### src/rtl/add_seq_pkg.sv
// add_seq_pkg: shared state encoding for the add_seq_ctrl operand accumulator.
// Build option: ADD_SEQ_DRAIN_EN adds a DRAIN state and widens the state to 3 bits.
package add_seq_pkg;
`ifdef ADD_SEQ_DRAIN_EN
    localparam int SW = 3;
    typedef enum logic [SW-1:0] {
        IDLE  = 3'b000,
        LOAD  = 3'b001,
        ACC   = 3'b010,
        DONE  = 3'b011,
        DRAIN = 3'b100
    } state_t;
`else
    localparam int SW = 2;
    typedef enum logic [SW-1:0] {
        IDLE = 2'b00,
        LOAD = 2'b01,
        ACC  = 2'b10,
        DONE = 2'b11
    } state_t;
`endif
endpackage

### src/rtl/add_core.sv
// add_core: combinational WIDTH-bit carry-lookahead adder.
// Ports: a, b (WIDTH) operands; cin carry in; s (WIDTH) sum; cout carry out.
module add_core #(
    parameter int WIDTH = 4
) (
    input  logic [WIDTH-1:0] a,
    input  logic [WIDTH-1:0] b,
    input  logic             cin,
    output logic [WIDTH-1:0] s,
    output logic             cout
);
    logic [WIDTH-1:0] g, p;
    logic [WIDTH:0]   c;
    // Each carry is expanded from g/p/cin alone, so no carry waits on its neighbour.
    always_comb begin
        g = a & b;
        p = a ^ b;
        c = '0;
        c[0] = cin;
        for (int i = 0; i < WIDTH; i++) begin
            c[i+1] = cin;
            for (int j = 0; j <= i; j++) c[i+1] = g[j] | (p[j] & c[i+1]);
        end
    end
    assign s    = p ^ c[WIDTH-1:0];
    assign cout = c[WIDTH];
endmodule

### src/rtl/add_seq_ctrl.sv
// add_seq_ctrl: accumulates a valid/ready operand stream, keeping the last non-overflowing sum.
// Ports: clk, rst (sync active-high); start begins a job in IDLE; op_valid/op_data/op_last
// with op_ready form the operand handshake; busy is high outside IDLE; done pulses one cycle
// with sum, count (operands in sum) and overflow (job ended on a carry-out).
// Build option: ADD_SEQ_DRAIN_EN discards the rest of an overflowed job before done.
module add_seq_ctrl
    import add_seq_pkg::*;
#(
    parameter  int WIDTH   = 4,
    parameter  int MAX_OPS = 4,
    localparam int CW      = $clog2(MAX_OPS + 1)
) (
    input  logic             clk,
    input  logic             rst,
    input  logic             start,
    input  logic             op_valid,
    input  logic [WIDTH-1:0] op_data,
    input  logic             op_last,
    output logic             op_ready,
    output logic             busy,
    output logic             done,
    output logic [WIDTH-1:0] sum,
    output logic [CW-1:0]    count,
    output logic             overflow
);
    state_t           state, nstate;
    logic [WIDTH-1:0] sum_d, add_s;
    logic [CW-1:0]    count_d;
    logic             ovf_d, add_c, accept;
`ifdef ADD_SEQ_DRAIN_EN
    logic [CW-1:0]    beats_q, beats_d;
`endif

    add_core #(.WIDTH(WIDTH)) u_core (
        .a    (sum),
        .b    (op_data),
        .cin  (1'b0),
        .s    (add_s),
        .cout (add_c)
    );

    always_comb begin
        op_ready = (state == LOAD) || (state == ACC)
`ifdef ADD_SEQ_DRAIN_EN
                   || (state == DRAIN)
`endif
                   ;
        busy     = state != IDLE;
        done     = state == DONE;
        accept   = op_valid && op_ready;
    end

    always_comb begin
        nstate  = state;
        sum_d   = sum;
        count_d = count;
        ovf_d   = overflow;
`ifdef ADD_SEQ_DRAIN_EN
        beats_d = accept ? beats_q + CW'(1) : beats_q;
`endif
        case (state)
            IDLE: if (start) begin
                nstate  = LOAD;
                sum_d   = '0;
                count_d = '0;
                ovf_d   = 1'b0;
`ifdef ADD_SEQ_DRAIN_EN
                beats_d = '0;
`endif
            end
            LOAD: if (accept) begin
                sum_d   = op_data;
                count_d = CW'(1);
                nstate  = (op_last || MAX_OPS == 1) ? DONE : ACC;
            end
            ACC: if (accept) begin
                if (add_c) begin
                    ovf_d  = 1'b1;
`ifdef ADD_SEQ_DRAIN_EN
                    // Skip DRAIN when the overflowing beat already closes the job.
                    nstate = (op_last || beats_q + CW'(1) == CW'(MAX_OPS)) ? DONE : DRAIN;
`else
                    nstate = DONE;
`endif
                end else begin
                    sum_d   = add_s;
                    count_d = count + CW'(1);
                    nstate  = (op_last || count + CW'(1) == CW'(MAX_OPS)) ? DONE : ACC;
                end
            end
`ifdef ADD_SEQ_DRAIN_EN
            DRAIN: if (accept && (op_last || beats_q + CW'(1) == CW'(MAX_OPS))) nstate = DONE;
`endif
            DONE: nstate = IDLE;
            default: nstate = IDLE;
        endcase
    end

    always_ff @(posedge clk) begin
        if (rst) begin
            state    <= IDLE;
            sum      <= '0;
            count    <= '0;
            overflow <= 1'b0;
`ifdef ADD_SEQ_DRAIN_EN
            beats_q  <= '0;
`endif
        end else begin
            state    <= nstate;
            sum      <= sum_d;
            count    <= count_d;
            overflow <= ovf_d;
`ifdef ADD_SEQ_DRAIN_EN
            beats_q  <= beats_d;
`endif
        end
    end
endmodule

### config.mk
export PLATFORM = ihp-sg13g2
export DESIGN_NAME = add_seq_ctrl
export DESIGN_NICKNAME = d
export VERILOG_FILES = /design/src/rtl/add_seq_pkg.sv /design/src/rtl/add_core.sv /design/src/rtl/add_seq_ctrl.sv
export SDC_FILE = /design/constraint.sdc
export NUM_CORES = 1
export LEC_CHECK = 0
export BUFFER_PORTS_ARGS = -buffer_cell sg13g2_buf_2
export CAP_MARGIN = 20
export CORE_AREA = 22 22 85 88
export CTS_BUF_LIST = sg13g2_buf_8
export DETAILED_ROUTE_END_ITERATION = 10
export DIE_AREA = 0 0 107 110
export GPL_TIMING_DRIVEN = 0
export PLACE_DENSITY_LB_ADDON = 0.3
export SYNTH_ARGS = -nofsm -noshare
export SYNTH_HDL_FRONTEND = slang
export SYNTH_SLANG_ARGS = --single-unit
export TNS_END_PERCENT = 10
### constraint.sdc
create_clock -name clk -period 1.25 [get_ports clk]
set_input_delay 0.0625 -clock clk [delete_from_list [all_inputs] [get_ports clk]]
set_output_delay 0.0625 -clock clk [all_outputs]
set_load 0.02 [all_outputs]
### ihp-sg13g2_excerpts/config.mk
# From ihp-sg13g2/config.mk (excerpt)
# The design's config.mk overrides what is set with ?=.
export DONT_USE_CELLS += \
sg13g2_lgcp_1 \
sg13g2_sighold \
sg13g2_slgcp_1 \
sg13g2_dfrbp_2
export IO_PLACER_V ?= Metal2
export IO_PLACER_H ?= Metal3
export MIN_ROUTING_LAYER    ?= Metal2
export MAX_ROUTING_LAYER    ?= Metal5
### ihp-sg13g2_excerpts/tech.lef
# From ihp-sg13g2/lef/sg13g2_tech.lef (excerpt)
LAYER Metal2
  TYPE ROUTING ;
  DIRECTION VERTICAL ;
  PITCH 0.48 ;
  WIDTH 0.20 ;
END Metal2
LAYER Metal3
  TYPE ROUTING ;
  DIRECTION HORIZONTAL ;
  PITCH 0.42 ;
  WIDTH 0.20 ;
END Metal3
LAYER Metal4
  TYPE ROUTING ;
  DIRECTION VERTICAL ;
  PITCH 0.48 ;
  WIDTH 0.20 ;
END Metal4
LAYER Metal5
  TYPE ROUTING ;
  DIRECTION HORIZONTAL ;
  PITCH 0.42 ;
  WIDTH 0.20 ;
END Metal5
# From ihp-sg13g2/lef/sg13g2_stdcell.lef (excerpt)
SITE CoreSite
  CLASS CORE ;
  SIZE 0.48 BY 3.78 ;
END CoreSite
### ihp-sg13g2_excerpts/setRC.tcl
# From ihp-sg13g2/setRC.tcl (excerpt)
# Resistance in kohm and capacitance in pF, per um of wire. Final timing uses extracted values instead.
set_layer_rc -layer Metal2 -resistance 2.53519E-03 -capacitance 1.69121E-04
set_layer_rc -layer Metal3 -resistance 1.54329E-03 -capacitance 1.82832E-04
set_layer_rc -layer Metal4 -resistance 6.31424E-04 -capacitance 1.66454E-04
set_layer_rc -layer Metal5 -resistance 6.84051E-04 -capacitance 8.57431E-05
set_wire_rc -signal -resistance 2.07259E-03 -capacitance 1.73072E-04
set_wire_rc -clock -resistance 2.48603E-03 -capacitance 1.44812E-04
### ihp-sg13g2_excerpts/cells.lib
/* Excerpt of the cell library that the flow read, with its values unchanged. Cells: for some kinds
   of gate, the type with the most total area after synthesis (run 1). It also covers part of the
   worst setup path after synthesis (run 1). Some of that path's arcs have their delay table, in
   full. Further tables are examples, with their first few index points only. Other cells,
   attributes and tables are omitted. */
/* ihp-sg13g2/lib/sg13g2_stdcell_typ_1p20V_25C.lib */
library (sg13g2_stdcell_typ_1p20V_25C) {
  delay_model : table_lookup;
  capacitive_load_unit (1,pf);
  leakage_power_unit : "1pW";
  time_unit : "1ns";
  voltage_unit : "1V";
  nom_temperature : 25;
  nom_voltage : 1.2;
  operating_conditions (sg13g2_stdcell_typ_1p20V_25C) {
    process : 1;
    temperature : 25;
    voltage : 1.2;
  }
  lu_table_template (TIMING_DELAY_7x7ds1) {
    variable_1 : input_net_transition;
    variable_2 : total_output_net_capacitance;
  }
  power_lut_template (passive_POWER_7x1ds1) {
    variable_1 : input_transition_time;
  }
  cell (sg13g2_a221oi_1) {
    area : 14.5152;
    cell_leakage_power : 157.856;
    pin (Y) {
      direction : "output";
      function : "!((A1*A2)+(B1*B2)+C1)";
    }
    pin (A1) {
      direction : "input";
      capacitance : 0.00296655;
    }
    pin (A2) {
      direction : "input";
      capacitance : 0.00300247;
    }
    pin (B1) {
      direction : "input";
      capacitance : 0.00292453;
    }
    pin (B2) {
      direction : "input";
      capacitance : 0.00302059;
    }
    pin (C1) {
      direction : "input";
      capacitance : 0.0028559;
    }
  }
  cell (sg13g2_and3_1) {
    area : 12.7008;
    pin (X) {
      direction : "output";
      function : "(A*B*C)";
      timing () {
        related_pin : "A";
        timing_sense : positive_unate;
        timing_type : combinational;
        cell_fall (TIMING_DELAY_7x7ds1) {
          index_1 ("0.0186, 0.0966, 0.174, 0.3294, 0.6408, 1.263, 2.5074");
          index_2 ("0.001, 0.0234, 0.039, 0.0648, 0.108, 0.18, 0.3");
          values ( \
            "0.0603311, 0.11736, 0.152359, 0.209954, 0.305861, 0.465554, 0.731839", \
            "0.0950463, 0.153547, 0.18865, 0.246168, 0.342223, 0.501956, 0.768754", \
            "0.117302, 0.177467, 0.212699, 0.270265, 0.366204, 0.526106, 0.792165", \
            "0.148083, 0.212674, 0.248002, 0.305694, 0.401699, 0.561547, 0.82798", \
            "0.188985, 0.262033, 0.298036, 0.355207, 0.450967, 0.610199, 0.876677", \
            "0.238122, 0.325056, 0.362373, 0.420243, 0.516256, 0.675306, 0.940994", \
            "0.29496, 0.403625, 0.446033, 0.507632, 0.604822, 0.764567, 1.03049" \
          );
        }
      }
    }
    pin (A) {
      direction : "input";
      capacitance : 0.00253572;
    }
    pin (B) {
      direction : "input";
      capacitance : 0.00251441;
    }
    pin (C) {
      direction : "input";
      capacitance : 0.00252248;
    }
  }
  cell (sg13g2_dfrbpq_1) {
    area : 48.9888;
    cell_leakage_power : 510.516;
    pin (Q) {
      direction : "output";
      function : "IQ";
      timing () {
        related_pin : "CLK";
        timing_sense : non_unate;
        timing_type : rising_edge;
        cell_rise (TIMING_DELAY_7x7ds1) {
          index_1 ("0.0186, 0.0966, 0.174, 0.3294, 0.6408, 1.263, 2.5074");
          index_2 ("0.001, 0.0234, 0.039, 0.0648, 0.108, 0.18, 0.3");
          values ( \
            "0.156312, 0.221556, 0.264872, 0.336742, 0.456284, 0.655461, 0.98727", \
            "0.193883, 0.259702, 0.303134, 0.374646, 0.494267, 0.693571, 1.02603", \
            "0.219552, 0.28525, 0.328671, 0.400172, 0.519756, 0.718981, 1.05283", \
            "0.258003, 0.323679, 0.367198, 0.438686, 0.558207, 0.75734, 1.0894", \
            "0.313349, 0.378983, 0.422406, 0.494019, 0.613563, 0.812697, 1.14462", \
            "0.389671, 0.455303, 0.498808, 0.570266, 0.689911, 0.889149, 1.22102", \
            "0.492522, 0.55849, 0.601935, 0.673454, 0.793027, 0.992345, 1.32417" \
          );
        }
      }
    }
    pin (CLK) {
      direction : "input";
      capacitance : 0.00276968;
      internal_power () {
        rise_power (passive_POWER_7x1ds1) {
          index_1 ("0.0186, 0.0966");
          values ( \
            "0.0110468, 0.0106605" \
          );
        }
      }
    }
    pin (D) {
      direction : "input";
      capacitance : 0.00141962;
    }
    pin (RESET_B) {
      direction : "input";
      capacitance : 0.00508666;
    }
    ff (IQ,IQN) {
      clear : "RESET_B'";
      clocked_on : "CLK";
      next_state : "D";
    }
  }
  cell (sg13g2_nand2_1) {
    area : 7.2576;
    cell_leakage_power : 81.2456;
    pin (Y) {
      direction : "output";
      function : "!(A*B)";
    }
    pin (A) {
      direction : "input";
      capacitance : 0.00288593;
    }
    pin (B) {
      direction : "input";
      capacitance : 0.00297812;
    }
  }
  cell (sg13g2_o21ai_1) {
    area : 9.072;
    cell_leakage_power : 126.64;
    pin (Y) {
      direction : "output";
      function : "!((A1+A2)*B1)";
    }
    pin (A1) {
      direction : "input";
      capacitance : 0.00337155;
    }
    pin (A2) {
      direction : "input";
      capacitance : 0.0033406;
    }
    pin (B1) {
      direction : "input";
      capacitance : 0.00320963;
    }
  }
}
## Use of the excerpt's cells after synthesis (run 1)

Cells by type:

| cell | number | total area (um^2) |
|---|---|---|
| dfrbpq_1 | 10 | 489.9 |
| o21ai_1 | 12 | 108.9 |
| a221oi_1 | 7 | 101.6 |
| nand2_1 | 13 | 94.3 |
| and3_1 | 3 | 38.1 |
| other types (22) | 68 | 638.6 |
| all cells | 113 | 1471.4 |

## Slew, load and delay along the worst setup path after synthesis (run 1)

OpenSTA, ideal clock, no wires.

- Path kind: reg2reg
- Launch clock arrival: 0.0000 ns

Arcs:

| cell | arc | edge in and out | input slew (ns) | fanout | load capacitance (pF) | cell delay (ns) | output arrival (ns) |
|---|---|---|---|---|---|---|---|
| dfrbpq_1 | CLK to Q | rise to rise | 0.0000 | 9 | 0.0429 | 0.2665 | 0.2665 |
| a22oi_1 | B2 to Y | rise to fall | 0.1811 | 2 | 0.0060 | 0.1050 | 0.3715 |
| o21ai_1 | A2 to Y | fall to rise | 0.0911 | 5 | 0.0145 | 0.1842 | 0.5557 |
| nand3_1 | A to Y | rise to fall | 0.1810 | 7 | 0.0194 | 0.2248 | 0.7805 |
| and3_1 | A to X | fall to fall | 0.1976 | 1 | 0.0058 | 0.1349 | 0.9154 |
| nor3_2 | B to Y | fall to rise | 0.0350 | 1 | 0.0014 | 0.0717 | 0.9871 |

- Arrival: 0.9871 ns
- Required time: 1.1230 ns
- Setup slack: 0.1359 ns

==> results of run 1 <==
stage by stage:
step / hold WS, ns / TNS (ns) / utilization (%) / worst slack (ns) / std cells
after floorplan: 0.1752 / 0 / - / 0.1359 / 122
after CTS: 0.09919 / -0.1766 / 45.08 / -0.08004 / 149
after global placement: 0.2777 / -0.0009902 / 42.07 / -0.0009902 / 140
after detailed placement: 0.2334 / -0.4221 / 42.97 / -0.1009 / 145
final: 0.09116 / 0 / 45.98 / 0.08974 / 151
after global routing: 0.1296 / -0.001167 / 45.98 / -0.001167 / 151
cells by family (layout without fill, tap and decap cells):
kind of cell	after synthesis	after routing
mux	1	1
simple gates	53	53
xor+xnor	4	4
buf+inv	13	42
flops	10	10
compound gates	31	31
other cells	1	10
layout by cell type, fill, tap and decap left out, drive strengths merged:
cell type,instances
nor2b,4
tiehi,10
a22oi,3
nand2,13
dfrbpq,10
nor3,5
mux2,1
a21oi,7
xnor2,3
and2,3
and3,3
and4,2
buf,32
xor2,1
nor2,9
nand2b,8
nand4,2
o21ai,12
inv,10
a21o,2
or2,1
nand3b,1
nor4,1
nand3,1
a221oi,7
synth_stat cells (all sizes together):
| library cell | number |
|---|---|
| nand4 | 2 |
| dfrbpq | 10 |
| inv | 10 |
| tiehi | 1 |
| and3 | 3 |
| nor3 | 5 |
| o21ai | 12 |
| and2 | 3 |
| and4 | 2 |
| a22oi | 3 |
| a221oi | 7 |
| mux2 | 1 |
| xor2 | 1 |
| nor4 | 1 |
| nand2b | 8 |
| xnor2 | 3 |
| a21o | 2 |
| nand3 | 1 |
| nand2 | 13 |
| a21oi | 7 |
| or2 | 1 |
| buf | 3 |
| nor2 | 9 |
| nand3b | 1 |
| nor2b | 4 |
power by group:
group	total, mW	switching [mW]	internal, mW
Combinational	0.258	0.149	0.109
Clock	0.263	0.0859	0.177
Sequential	0.493	0.0193	0.474
Total	1.01	0.254	0.759
timing repair:
action,in CTS,in global routing
setup buffers,1,2
gates resized for setup,0,5
pin swaps,1,2
setup endpoints to repair,6,9
per-layer routing:
layer	vias to the layer above	GRT usage (%)	routed length, um
Metal3	46	5.796	1382
Metal1	476	-	-
Metal5	-	0	0
Metal4	0	0.3268	205
Metal2	427	11.56	1886
registers in the layout, summed over array words and instances, names as in the netlist:
register  cells
sum           4
count         3
state         2
overflow      1
critical path, stage by stage (launching register included):
cell             delay [ns]
sg13g2_dfrbpq_1        0.18
sg13g2_buf_4           0.11
sg13g2_a22oi_1         0.08
sg13g2_o21ai_1         0.11
sg13g2_buf_2           0.12
sg13g2_buf_1           0.09
sg13g2_a21o_1          0.10
sg13g2_nand3b_1        0.08
sg13g2_a221oi_1        0.15
worst min path at each step:
stage	depth (start not counted)	startpoint	to	slack, ns
6_report	2	rst	overflow	0.09
3_5_place_dp	2	rst	overflow	0.23
2_1_floorplan	2	op_data[2]	sum[2]	0.18
3_3_place_gp	3	op_data[2]	sum[2]	0.28
5_1_grt	2	rst	overflow	0.13
4_1_cts	2	rst	overflow	0.1
cell type report:
type,instances,share of cell area [%]
Buffer,3,1.172
Clock buffer,3,3.809
Inverter,10,2.930
Multi-Input combinational cell,89,49.02
Sequential cell,10,26.37
Tie cell,10,3.906
Timing Repair Buffer,26,12.79
==> metrics.txt, run 1 <==
# TYPE chip_impl_metric gauge
chip_impl_info{name="run_status",value="finished clean"} 1
chip_impl_info{name="tritoncts",value="built"} 1
chip_impl_metric{name="fanout_violations",unit=""} 0
chip_impl_metric{name="route.detailed.vias_per_inst",unit=""} 6.285
chip_impl_metric{name="synth.distinct_cells",unit=""} 27
chip_impl_metric{name="post-dp-hpwl",unit="mm"} 2.785
chip_impl_metric{name="drt_iter0_markers",unit=""} 81
chip_impl_metric{name="antenna-diode-count",unit=""} 0
chip_impl_metric{name="overflow_left_after_global_routing",unit=""} 0
chip_impl_metric{name="cts_inserted_buffers",unit=""} 3
chip_impl_metric{name="total_power",unit="mW"} 1.013
chip_impl_metric{name="grt_start_max_net_pins",unit=""} 9
chip_impl_metric{name="total_cell_area_at_the_placement_stage",unit="sq mm"} 0.001736
chip_impl_metric{name="cts_hold_buffers",unit=""} 0
chip_impl_info{name="beginning_of_the_critical_path",value="sum[0]"} 1
chip_impl_metric{name="max_cap_violations",unit=""} 0
chip_impl_info{name="synth.largest_area_cell",value="sg13g2_dfrbpq_1"} 1
chip_impl_metric{name="setup_viol_count_final",unit=""} 0
chip_impl_metric{name="grt_first_pass_wirelength",unit="mm"} 5.551
chip_impl_metric{name="critical_path_peak_fanout",unit=""} 8
chip_impl_metric{name="yosys.area_share.simple",unit="%"} 33.29
chip_impl_metric{name="clk-insertion-delay-late",unit="ns"} 0.12
chip_impl_metric{name="multi_input_comb_area",unit="sq um"} 910.8
chip_impl_metric{name="drt-pass1-iter-count",unit=""} 4
chip_impl_metric{name="finalWirelength",unit="mm"} 3.473
chip_impl_metric{name="core.rowCount",unit=""} 17
chip_impl_info{name="worst_hold_path_type",value="in -> reg"} 1
chip_impl_metric{name="clock-sinks",unit=""} 10
chip_impl_metric{name="ioPinCount",unit=""} 20
chip_impl_metric{name="slew_headroom",unit="%"} 92.32
chip_impl_metric{name="r2r.worst_path.cells",unit=""} 8
chip_impl_metric{name="mappedNetlistArea",unit="sq mm"} 0.001471
chip_impl_metric{name="fillCellCount",unit=""} 264
chip_impl_metric{name="vias",unit=""} 949
chip_impl_metric{name="die_w",unit="um"} 107
chip_impl_metric{name="detail-route-antenna-nets",unit=""} 0
chip_impl_info{name="largest_family_of_logic_cells_by_synthesized_area",value="simple AND/OR/NAND/NOR gates"} 1
chip_impl_metric{name="die_h",unit="um"} 110
chip_impl_metric{name="io_buffer_count",unit=""} 18
chip_impl_metric{name="complex_gate_fraction_of_the_synthesized_area",unit="%"} 22.56
chip_impl_metric{name="ratio_of_cells_with_drive_above_1_in_the_final_layout",unit="%"} 19.87
chip_impl_metric{name="r2r_setup_slack",unit="ns"} 0.09
chip_impl_metric{name="cts-htree-levels",unit=""} 1
chip_impl_metric{name="synth-seq-area-share",unit="%"} 33.29
chip_impl_info{name="synth.area.top_cells",value="sg13g2_dfrbpq_1 (33%), sg13g2_o21ai_1 (7.4%), sg13g2_a221oi_1 (6.9%)"} 1
chip_impl_metric{name="synth_mux_area_share",unit="%"} 1.233
chip_impl_metric{name="p_per_area",unit="mW/mm^2"} 545.5
chip_impl_info{name="worstReg2RegEnd",value="sum[3]"} 1
chip_impl_metric{name="seqCellArea",unit="sq um"} 489.9
chip_impl_info{name="cts.root.buffer_cell",value="sg13g2_buf_8"} 1
chip_impl_info{name="cp-end-kind",value="flip-flop"} 1
chip_impl_metric{name="gr-usage-all-layers",unit="%"} 4.250
chip_impl_metric{name="finalHoldViolations",unit=""} 0
chip_impl_metric{name="synth_cells",unit=""} 113
chip_impl_metric{name="irDropWorstVdd",unit="V"} 0.002834
chip_impl_metric{name="core_region_area",unit="sq mm"} 0.004041
chip_impl_metric{name="yosys.area.top_type_share",unit="%"} 33.29
chip_impl_metric{name="avgRoutedWirePerCell",unit="um"} 23.00
chip_impl_metric{name="number_of_nets_at_the_end_of_the_flow",unit=""} 162
chip_impl_metric{name="synth_xor_area_share",unit="%"} 3.946
chip_impl_metric{name="maximum_clock_skew_at_final_layout",unit="ns"} 0.0006350
chip_impl_metric{name="dieArea",unit="sq mm"} 0.01177
chip_impl_metric{name="fmax",unit="MHz"} 861.9
chip_impl_metric{name="final_area",unit="sq mm"} 0.001858
chip_impl_info{name="regToRegStartpoint",value="sum[0]"} 1
chip_impl_metric{name="number_of_synthesized_register_bits",unit=""} 10
chip_impl_metric{name="yosys_warnings",unit=""} 1
chip_impl_metric{name="finalWeightedCongestion",unit=""} 0.4654
chip_impl_metric{name="required",unit="ns"} 1.23
chip_impl_metric{name="synth.avg_cell_area",unit="sq um"} 13.02
chip_impl_metric{name="timing_worst_slew_pin_value",unit="ns"} 0.1926
chip_impl_metric{name="first_global_vias",unit=""} 938
chip_impl_metric{name="grt_antenna_before_repair",unit=""} 0
chip_impl_info{name="cp-endpoint",value="sum[3]"} 1
chip_impl_metric{name="leakage",unit="nW"} 143.4
chip_impl_metric{name="clk_pin_slew",unit="ns"} 0.03
chip_impl_metric{name="clockBufferDepth",unit=""} 2
chip_impl_info{name="critical_path_class",value="reg -> reg"} 1
chip_impl_metric{name="worstPathArrival",unit="ns"} 1.14
chip_impl_metric{name="ratio_of_final_minimum_period_to_clock_period",unit="%"} 92.82
chip_impl_metric{name="final.min_clock_period",unit="ns"} 1.160
chip_impl_metric{name="timing_max_transition_violations_final",unit=""} 0
chip_impl_info{name="worst_setup_path_start_kind",value="flip-flop"} 1
chip_impl_metric{name="area_delta_synth_final",unit="%"} 26.26
chip_impl_metric{name="tap-cell-count",unit=""} 0
chip_impl_metric{name="start_util",unit="%"} 36.42
chip_impl_metric{name="drc",unit=""} 0
(Power assumes the default switching activity.)
==> run 2: changes to the inputs <==
- clock period: 1.25 -> 1.3 ns (I/O delays scaled with it)
==> metrics.txt, run 2 (synthesis results as in run 1) <==
# TYPE chip_impl_metric gauge
chip_impl_info{name="run_status",value="finished clean"} 1
chip_impl_metric{name="clk_pin_slew",unit="ns"} 0.03
chip_impl_metric{name="setup_ws",unit="ns"} 0.1258
chip_impl_metric{name="cts_hold_buffers",unit=""} 0
chip_impl_metric{name="total_power",unit="uW"} 970.6
chip_impl_metric{name="largest_register_ff_count",unit=""} 4
chip_impl_metric{name="number_of_buffers_and_inverters_on_the_critical_path",unit=""} 3
chip_impl_metric{name="finalHoldViolations",unit=""} 0
chip_impl_info{name="grt_setup_unrepaired",value="false"} 1
chip_impl_metric{name="die_h",unit="um"} 110
chip_impl_metric{name="timing_worst_slew_pin_value",unit="ns"} 0.1928
chip_impl_metric{name="ioPinCount",unit=""} 20
chip_impl_metric{name="core.rowCount",unit=""} 17
chip_impl_metric{name="leakage",unit="nW"} 143.6
chip_impl_metric{name="die_w",unit="um"} 107
chip_impl_info{name="largestRegisters",value="sum (4), count (3), state (2)"} 1
chip_impl_metric{name="core_region_area",unit="sq mm"} 0.004041
chip_impl_metric{name="timing.setup.tns",unit="ns"} 0
chip_impl_info{name="most-common-layout-cells",value="sg13g2_buf_2 (20), sg13g2_nand2_1 (13), sg13g2_o21ai_1 (12)"} 1
chip_impl_metric{name="io_buffer_count",unit=""} 18
chip_impl_metric{name="post-dp-hpwl",unit="mm"} 2.785
chip_impl_metric{name="avgRoutedWirePerCell",unit="um"} 22.97
chip_impl_metric{name="fin_hold_ws",unit="ns"} 0.09217
chip_impl_metric{name="maximum_clock_skew_at_final_layout",unit="ns"} 0.0001568
chip_impl_metric{name="clockBufferDepth",unit=""} 2
chip_impl_metric{name="slew_headroom",unit="%"} 92.31
chip_impl_metric{name="grt_antenna_before_repair",unit=""} 0
chip_impl_metric{name="gr-usage-all-layers",unit="%"} 4.250
chip_impl_metric{name="antenna-diode-count",unit=""} 0
chip_impl_info{name="largest_register",value="sum"} 1
chip_impl_metric{name="worstPathArrival",unit="ns"} 1.15
chip_impl_metric{name="final.min_clock_period",unit="ns"} 1.174
chip_impl_metric{name="critPathMaxStageDelay",unit="ns"} 0.18
chip_impl_metric{name="drt-pass1-iter-count",unit=""} 4
chip_impl_metric{name="preCtsSetupSlack",unit="ns"} -0.05086
chip_impl_info{name="cts.root.buffer_cell",value="sg13g2_buf_8"} 1
chip_impl_info{name="cp_max_stage_cell",value="sg13g2_dfrbpq_1"} 1
chip_impl_info{name="crit_top_cell",value="sg13g2_buf_2"} 1
chip_impl_metric{name="max_cap_violations",unit=""} 0
chip_impl_metric{name="irDropWorstVdd",unit="V"} 0.002720
chip_impl_metric{name="number_of_nets_at_the_end_of_the_flow",unit=""} 162
chip_impl_metric{name="clk-insertion-delay-late",unit="ns"} 0.12
chip_impl_metric{name="metal2Wirelength",unit="mm"} 1.902
chip_impl_info{name="most_common_cell_after_layout_fill_and_taps_aside",value="sg13g2_buf_2"} 1
chip_impl_metric{name="drc",unit=""} 0
chip_impl_metric{name="post_layout_util",unit="%"} 45.85
chip_impl_metric{name="first_global_vias",unit=""} 938
chip_impl_metric{name="overflow_left_after_global_routing",unit=""} 0
chip_impl_metric{name="cts_inserted_buffers",unit=""} 3
chip_impl_metric{name="dieArea",unit="sq mm"} 0.01177
chip_impl_info{name="tritoncts",value="built"} 1
chip_impl_metric{name="required",unit="ns"} 1.28
chip_impl_metric{name="detail-route-antenna-nets",unit=""} 0
chip_impl_info{name="worst_hold_path_type",value="in -> reg"} 1
chip_impl_metric{name="grt_start_max_net_pins",unit=""} 9
chip_impl_metric{name="ratio_of_final_minimum_period_to_clock_period",unit="%"} 90.32
chip_impl_info{name="worstPathCellList",value="buf_2, a22oi_1, o21ai_1, buf_2, buf_1, a21o_1, nand3b_1, a221oi_1"} 1
chip_impl_metric{name="start_util",unit="%"} 36.42
chip_impl_metric{name="fanout_violations",unit=""} 0
chip_impl_info{name="critical_path_class",value="reg -> reg"} 1
chip_impl_metric{name="finalWirelength",unit="mm"} 3.468
chip_impl_info{name="cp-end-kind",value="flip-flop"} 1
chip_impl_metric{name="route.detailed.vias_per_inst",unit=""} 6.159
chip_impl_metric{name="wl_metal4",unit="um"} 212
chip_impl_metric{name="critical_path_peak_fanout",unit=""} 8
chip_impl_metric{name="cts-htree-levels",unit=""} 1
chip_impl_metric{name="grt_first_pass_wirelength",unit="mm"} 5.551
chip_impl_metric{name="fmax",unit="MHz"} 851.6
chip_impl_metric{name="vias",unit=""} 930
chip_impl_metric{name="p_per_area",unit="mW/mm^2"} 524.0
chip_impl_metric{name="metal3WireLength",unit="mm"} 1.354
chip_impl_metric{name="r2r_setup_slack",unit="ns"} 0.13
chip_impl_info{name="cp_top_family",value="compound AO/OA/AOI/OAI gates"} 1
chip_impl_metric{name="area_delta_synth_final",unit="%"} 25.89
chip_impl_info{name="worst_setup_path_start_kind",value="flip-flop"} 1
chip_impl_metric{name="tap-cell-count",unit=""} 0
chip_impl_metric{name="timing_max_transition_violations_final",unit=""} 0
chip_impl_metric{name="drt_iter0_markers",unit=""} 64
chip_impl_metric{name="finalWeightedCongestion",unit=""} 0.4654
chip_impl_metric{name="clock-sinks",unit=""} 10
chip_impl_metric{name="setup_viol_count_final",unit=""} 0
chip_impl_metric{name="ratio_of_cells_with_drive_above_1_in_the_final_layout",unit="%"} 19.87
## run 2: path summary, 6_finish.rpt
| kind | start | end | depth (start not counted) |
|---|---|---|---|
| setup / recovery | sum[0] | sum[3] | 8 |
| hold / removal | rst | overflow | 2 |
| setup reg to reg | sum[0] | sum[3] | 8 |
| hold reg to reg | count[1] | count[1] | 2 |
## run 2: final cells by class
type	instances	area, sq um
timing repair buffer	26	232.2
clock buffer	3	70.76
inverter	10	54.43
sequential	10	489.9
fill	264	2188
multi-input combinational	89	910.8
buffer	3	21.77
tie	10	72.58
## run 2: what timing repair did
| action | 4_1_cts | 5_1_grt |
|---|---|---|
| setup buffers | 1 | 2 |
| setup endpoints to repair | 5 | 8 |
| pin swaps | 1 | 1 |
| cloned | 0 | 0 |
| gates resized for setup | 0 | 4 |
## run 2: where the power goes
group	switching [mW]	internal (mW)
logic	0.143	0.103
clock network	0.0809	0.170
registers	0.0183	0.455
## run 2: routing by layer
metal | global-route usage [%] | part of all wire, %
Metal2 | 11.56 | 55
Metal3 | 5.796 | 39
Metal4 | 0.3268 | 6.1
Metal5 | 0 | 0
## run 2: through the flow
step | area, sq um | std cells
3_5_place_dp | 1736 | 145
2_1_floorplan | 1537 | 122
6_report | 1853 | 151
3_3_place_gp | 1700 | 140
4_1_cts | 1822 | 149
5_1_grt | 1853 | 151
==> run 3: changes to the inputs <==
- ABC_AREA: not set -> 1
==> metrics.txt, run 3 <==
# TYPE chip_impl_metric gauge
chip_impl_info{name="timing.hold.worst.start",value="rst"} 1
chip_impl_info{name="yosys.cell_count.top_type",value="sg13g2_nand2_1"} 1
chip_impl_metric{name="worstPathArrival",unit="ns"} 1.16
chip_impl_metric{name="start_util",unit="%"} 32.69
chip_impl_metric{name="placedCellCount",unit=""} 138
chip_impl_metric{name="sw_frac_of_total",unit="%"} 30.37
chip_impl_metric{name="final.min_clock_period",unit="ns"} 1.151
chip_impl_info{name="regToRegStartpoint",value="state[0]"} 1
chip_impl_info{name="beginning_of_the_critical_path",value="state[0]"} 1
chip_impl_metric{name="drc",unit=""} 0
chip_impl_info{name="synth.area.top_cells",value="sg13g2_dfrbpq_1 (37%), sg13g2_nand2_1 (14%), sg13g2_nor2_1 (6.6%)"} 1
chip_impl_info{name="cts.root.buffer_cell",value="sg13g2_buf_8"} 1
chip_impl_info{name="critical_path_class",value="reg -> reg"} 1
chip_impl_metric{name="post-dp-hpwl",unit="mm"} 2.163
chip_impl_metric{name="area_delta_synth_final",unit="%"} 24.31
chip_impl_info{name="grt_setup_unrepaired",value="false"} 1
chip_impl_info{name="worstReg2RegEnd",value="sum[3]"} 1
chip_impl_metric{name="net_switching_component_of_the_power",unit="uW"} 362.9
chip_impl_metric{name="relative_contribution_of_combinational_cells_to_total_power",unit="%"} 33.3
chip_impl_metric{name="cts_hold_buffers",unit=""} 0
chip_impl_metric{name="fmax",unit="MHz"} 868.5
chip_impl_metric{name="finalWirelength",unit="mm"} 2.667
chip_impl_metric{name="number_of_synthesized_register_bits",unit=""} 10
chip_impl_metric{name="gr-usage-all-layers",unit="%"} 3.379
chip_impl_metric{name="p_per_area",unit="mW/mm^2"} 727.7
chip_impl_metric{name="detail-route-antenna-nets",unit=""} 0
chip_impl_info{name="cp_top_family",value="simple AND/OR/NAND/NOR gates"} 1
chip_impl_metric{name="drt_iter0_markers",unit=""} 16
chip_impl_metric{name="leakage",unit="nW"} 155.8
chip_impl_metric{name="ioPinCount",unit=""} 20
chip_impl_metric{name="irDropWorstVdd",unit="V"} 0.003050
chip_impl_metric{name="cts_inserted_buffers",unit=""} 3
chip_impl_info{name="largest_register",value="sum"} 1
chip_impl_info{name="run_status",value="finished clean"} 1
chip_impl_metric{name="clk-insertion-delay-late",unit="ns"} 0.13
chip_impl_info{name="worstPathCellList",value="inv_2, nand2_2, buf_2, nand2_2, a22oi_1, nand2_2, a21oi_2, nand2_1, nor2b_1"} 1
chip_impl_info{name="most-common-layout-cells",value="sg13g2_nand2_1 (25), sg13g2_buf_2 (20), sg13g2_nor2_1 (12), sg13g2_inv_1 (11)"} 1
chip_impl_metric{name="maximum_clock_skew_at_final_layout",unit="ns"} 0.0006604
chip_impl_metric{name="timing_worst_slew_pin_value",unit="ns"} 0.1822
chip_impl_info{name="largestRegisters",value="sum (4), count (3), state (2)"} 1
chip_impl_metric{name="number_of_buffers_and_inverters_on_the_critical_path",unit=""} 2
chip_impl_metric{name="route.detailed.vias_per_inst",unit=""} 5.213
chip_impl_metric{name="r2r.worst_path.cells",unit=""} 9
chip_impl_metric{name="yosys_warnings",unit=""} 1
chip_impl_metric{name="mappedNetlistArea",unit="sq mm"} 0.001321
chip_impl_metric{name="ratio_of_final_minimum_period_to_clock_period",unit="%"} 88.57
chip_impl_metric{name="timing.setup.tns",unit="ns"} 0
chip_impl_metric{name="dieArea",unit="sq mm"} 0.01177
chip_impl_info{name="tritoncts",value="built"} 1
chip_impl_metric{name="max_cap_violations",unit=""} 0
chip_impl_metric{name="internal-power",unit="uW"} 831.8
chip_impl_metric{name="clock_power_share",unit="%"} 21.0
chip_impl_metric{name="critPathMaxStageDelay",unit="ns"} 0.22
chip_impl_info{name="cp-end-kind",value="flip-flop"} 1
chip_impl_metric{name="avgRoutedWirePerCell",unit="um"} 18.91
chip_impl_info{name="hold_end",value="overflow"} 1
chip_impl_metric{name="grt_start_max_net_pins",unit=""} 9
chip_impl_metric{name="io_buffer_count",unit=""} 19
chip_impl_metric{name="synth-seq-area-share",unit="%"} 37.09
chip_impl_metric{name="vias",unit=""} 735
chip_impl_metric{name="die_h",unit="um"} 110
chip_impl_metric{name="grt_first_pass_wirelength",unit="mm"} 4.197
chip_impl_metric{name="postCtsSetupBuffers",unit=""} 0
chip_impl_metric{name="multi_input_comb_area",unit="sq um"} 745.7
chip_impl_info{name="most_common_cell_after_layout_fill_and_taps_aside",value="sg13g2_nand2_1"} 1
chip_impl_metric{name="cts-htree-levels",unit=""} 1
chip_impl_metric{name="drt-pass1-iter-count",unit=""} 4
chip_impl_metric{name="timing_max_transition_violations_final",unit=""} 0
chip_impl_metric{name="largest_register_ff_count",unit=""} 4
chip_impl_metric{name="ratio_of_cells_with_drive_above_1_in_the_final_layout",unit="%"} 26.95
chip_impl_metric{name="required",unit="ns"} 1.31
chip_impl_metric{name="yosys.area.top_type_share",unit="%"} 37.09
chip_impl_metric{name="synth_cells",unit=""} 109
chip_impl_info{name="crit_top_cell",value="sg13g2_nand2_2"} 1
chip_impl_info{name="synth.largest_area_cell",value="sg13g2_dfrbpq_1"} 1
chip_impl_metric{name="setup_viol_count_final",unit=""} 0
chip_impl_metric{name="synth.avg_cell_area",unit="sq um"} 12.12
chip_impl_metric{name="instances_no_fill",unit=""} 141
chip_impl_metric{name="antenna-diode-count",unit=""} 0
chip_impl_metric{name="overflow_left_after_global_routing",unit=""} 0
chip_impl_metric{name="clock-sinks",unit=""} 10
chip_impl_metric{name="r2r_setup_slack",unit="ns"} 0.15
chip_impl_metric{name="fanout_violations",unit=""} 0
chip_impl_metric{name="die_w",unit="um"} 107
chip_impl_metric{name="finalWeightedCongestion",unit=""} 0.4828
chip_impl_metric{name="timing.critical_path.depth",unit=""} 9
chip_impl_metric{name="core_region_area",unit="sq mm"} 0.004041
chip_impl_metric{name="slew_headroom",unit="%"} 92.73
chip_impl_metric{name="core.rowCount",unit=""} 17
chip_impl_metric{name="number_of_nets_at_the_end_of_the_flow",unit=""} 152
chip_impl_info{name="most_used_flip_flop_cell_after_synthesis",value="sg13g2_dfrbpq_1"} 1
chip_impl_metric{name="tap-cell-count",unit=""} 0
chip_impl_metric{name="grt_antenna_before_repair",unit=""} 0
chip_impl_metric{name="finalHoldViolations",unit=""} 0
chip_impl_metric{name="pwr-share-seq",unit="%"} 45.7
chip_impl_metric{name="clk_pin_slew",unit="ns"} 0.03
chip_impl_metric{name="first_global_vias",unit=""} 728
chip_impl_metric{name="timing.hold.worst_path_depth",unit=""} 2
chip_impl_metric{name="seqCellArea",unit="sq um"} 489.9
chip_impl_metric{name="fillCellCount",unit=""} 270
chip_impl_metric{name="synth.distinct_cells",unit=""} 19
chip_impl_info{name="cp_max_stage_cell",value="sg13g2_dfrbpq_1"} 1
chip_impl_metric{name="critical_path_peak_fanout",unit=""} 8
chip_impl_info{name="worst_setup_path_start_kind",value="flip-flop"} 1
chip_impl_info{name="synth_top_cells_by_count",value="sg13g2_nand2_1 (26), sg13g2_nor2_1 (12), sg13g2_inv_1 (11)"} 1
chip_impl_metric{name="clockBufferDepth",unit=""} 2
chip_impl_info{name="worst_hold_path_type",value="in -> reg"} 1
-- run 3: changes by cell type after synthesis, sizes merged, moves of 3 or more --
cell and delta:
a221oi -6, and2 -3, xnor2 -3, nor2 +4, and3 -3, inv +4
nand2b -8, buf -3, o21ai -8, nand3 +7, nand2 +20
-- run 3: cell type report --
type / count / area share (%)
clock buffers: 3 / 4.309
inverters: 14 / 4.972
multi-input cells: 84 / 45.41
flip-flops and latches: 10 / 29.83
tie cells: 10 / 4.420
repair buffers: 20 / 11.05
-- run 3: timing repair --
| action | CTS | global route |
|---|---|---|
| endpoints found under the hold margin | 0 | 0 |
| gates resized for setup | 0 | 2 |
| endpoints found under the setup margin | 0 | 7 |
-- run 3: power groups by stage --
| stage | Sequential [mW] | Combinational (mW) | Clock (mW) |
|---|---|---|---|
| detailed placement | 0.550 | 0.401 | 0 |
| finish | 0.546 | 0.398 | 0.251 |
| global placement | 0.547 | 0.393 | 0 |
| floorplan | 0.571 | 0.253 | 0 |
| global route | 0.553 | 0.453 | 0.271 |
| CTS | 0.546 | 0.402 | 0.262 |
-- run 3: cell families (layout without fill, tap and decap cells) --
group | Yosys count | after routing | share of synthesized area (%)
buf+inv | 14 | 37 | 6.182
simple gates | 65 | 65 | 41.07
flops | 10 | 10 | 37.09
other cells | 1 | 10 | 0.5495
xor+xnor | 2 | 2 | 2.198
compound gates | 17 | 17 | 12.90
-- run 3: routing by layer --
metal | routed length (um) | GRT usage [%] | up-vias
Metal1 | - | - | 414
Metal2 | 1362 | 8.088 | 305
Metal3 | 1257 | 5.669 | 16
Metal4 | 47 | 0 | 0
Metal5 | 0 | 0 | -
-- run 3: metrics by stage --
step           hold WS (ns)  setup WS (ns)  power, mW  instance area [sq um]  util [%]
2_1_floorplan        0.1177         0.2491     0.8242                   1386         -
3_3_place_gp         0.2179         0.1762     0.9401                   1559     38.57
3_5_place_dp         0.2215        0.04847     0.9503                   1566     38.75
4_1_cts             0.08435        0.03493      1.211                   1637     40.50
5_1_grt             0.09153       0.005847      1.277                   1642     40.64
6_report            0.09019         0.1486      1.195                   1642     40.64
-- run 3: worst max path at each step --
| stage | endpoint | slack, ns |
|---|---|---|
| after floorplan | count[1] | 0.25 |
| after global placement | sum[3] | 0.18 |
| after detailed placement | sum[3] | 0.05 |
| after CTS | sum[3] | 0.03 |
| after global routing | sum[2] | 0.006 |
| final | sum[3] | 0.15 |
-- run 3: worst reg2reg max path: cells and delay by family, from the launching register on --
family	cells	stage delay (ns)
buf+inv	2	0.18
compound gates	2	0.28
flops	1	0.22
simple gates	5	0.36
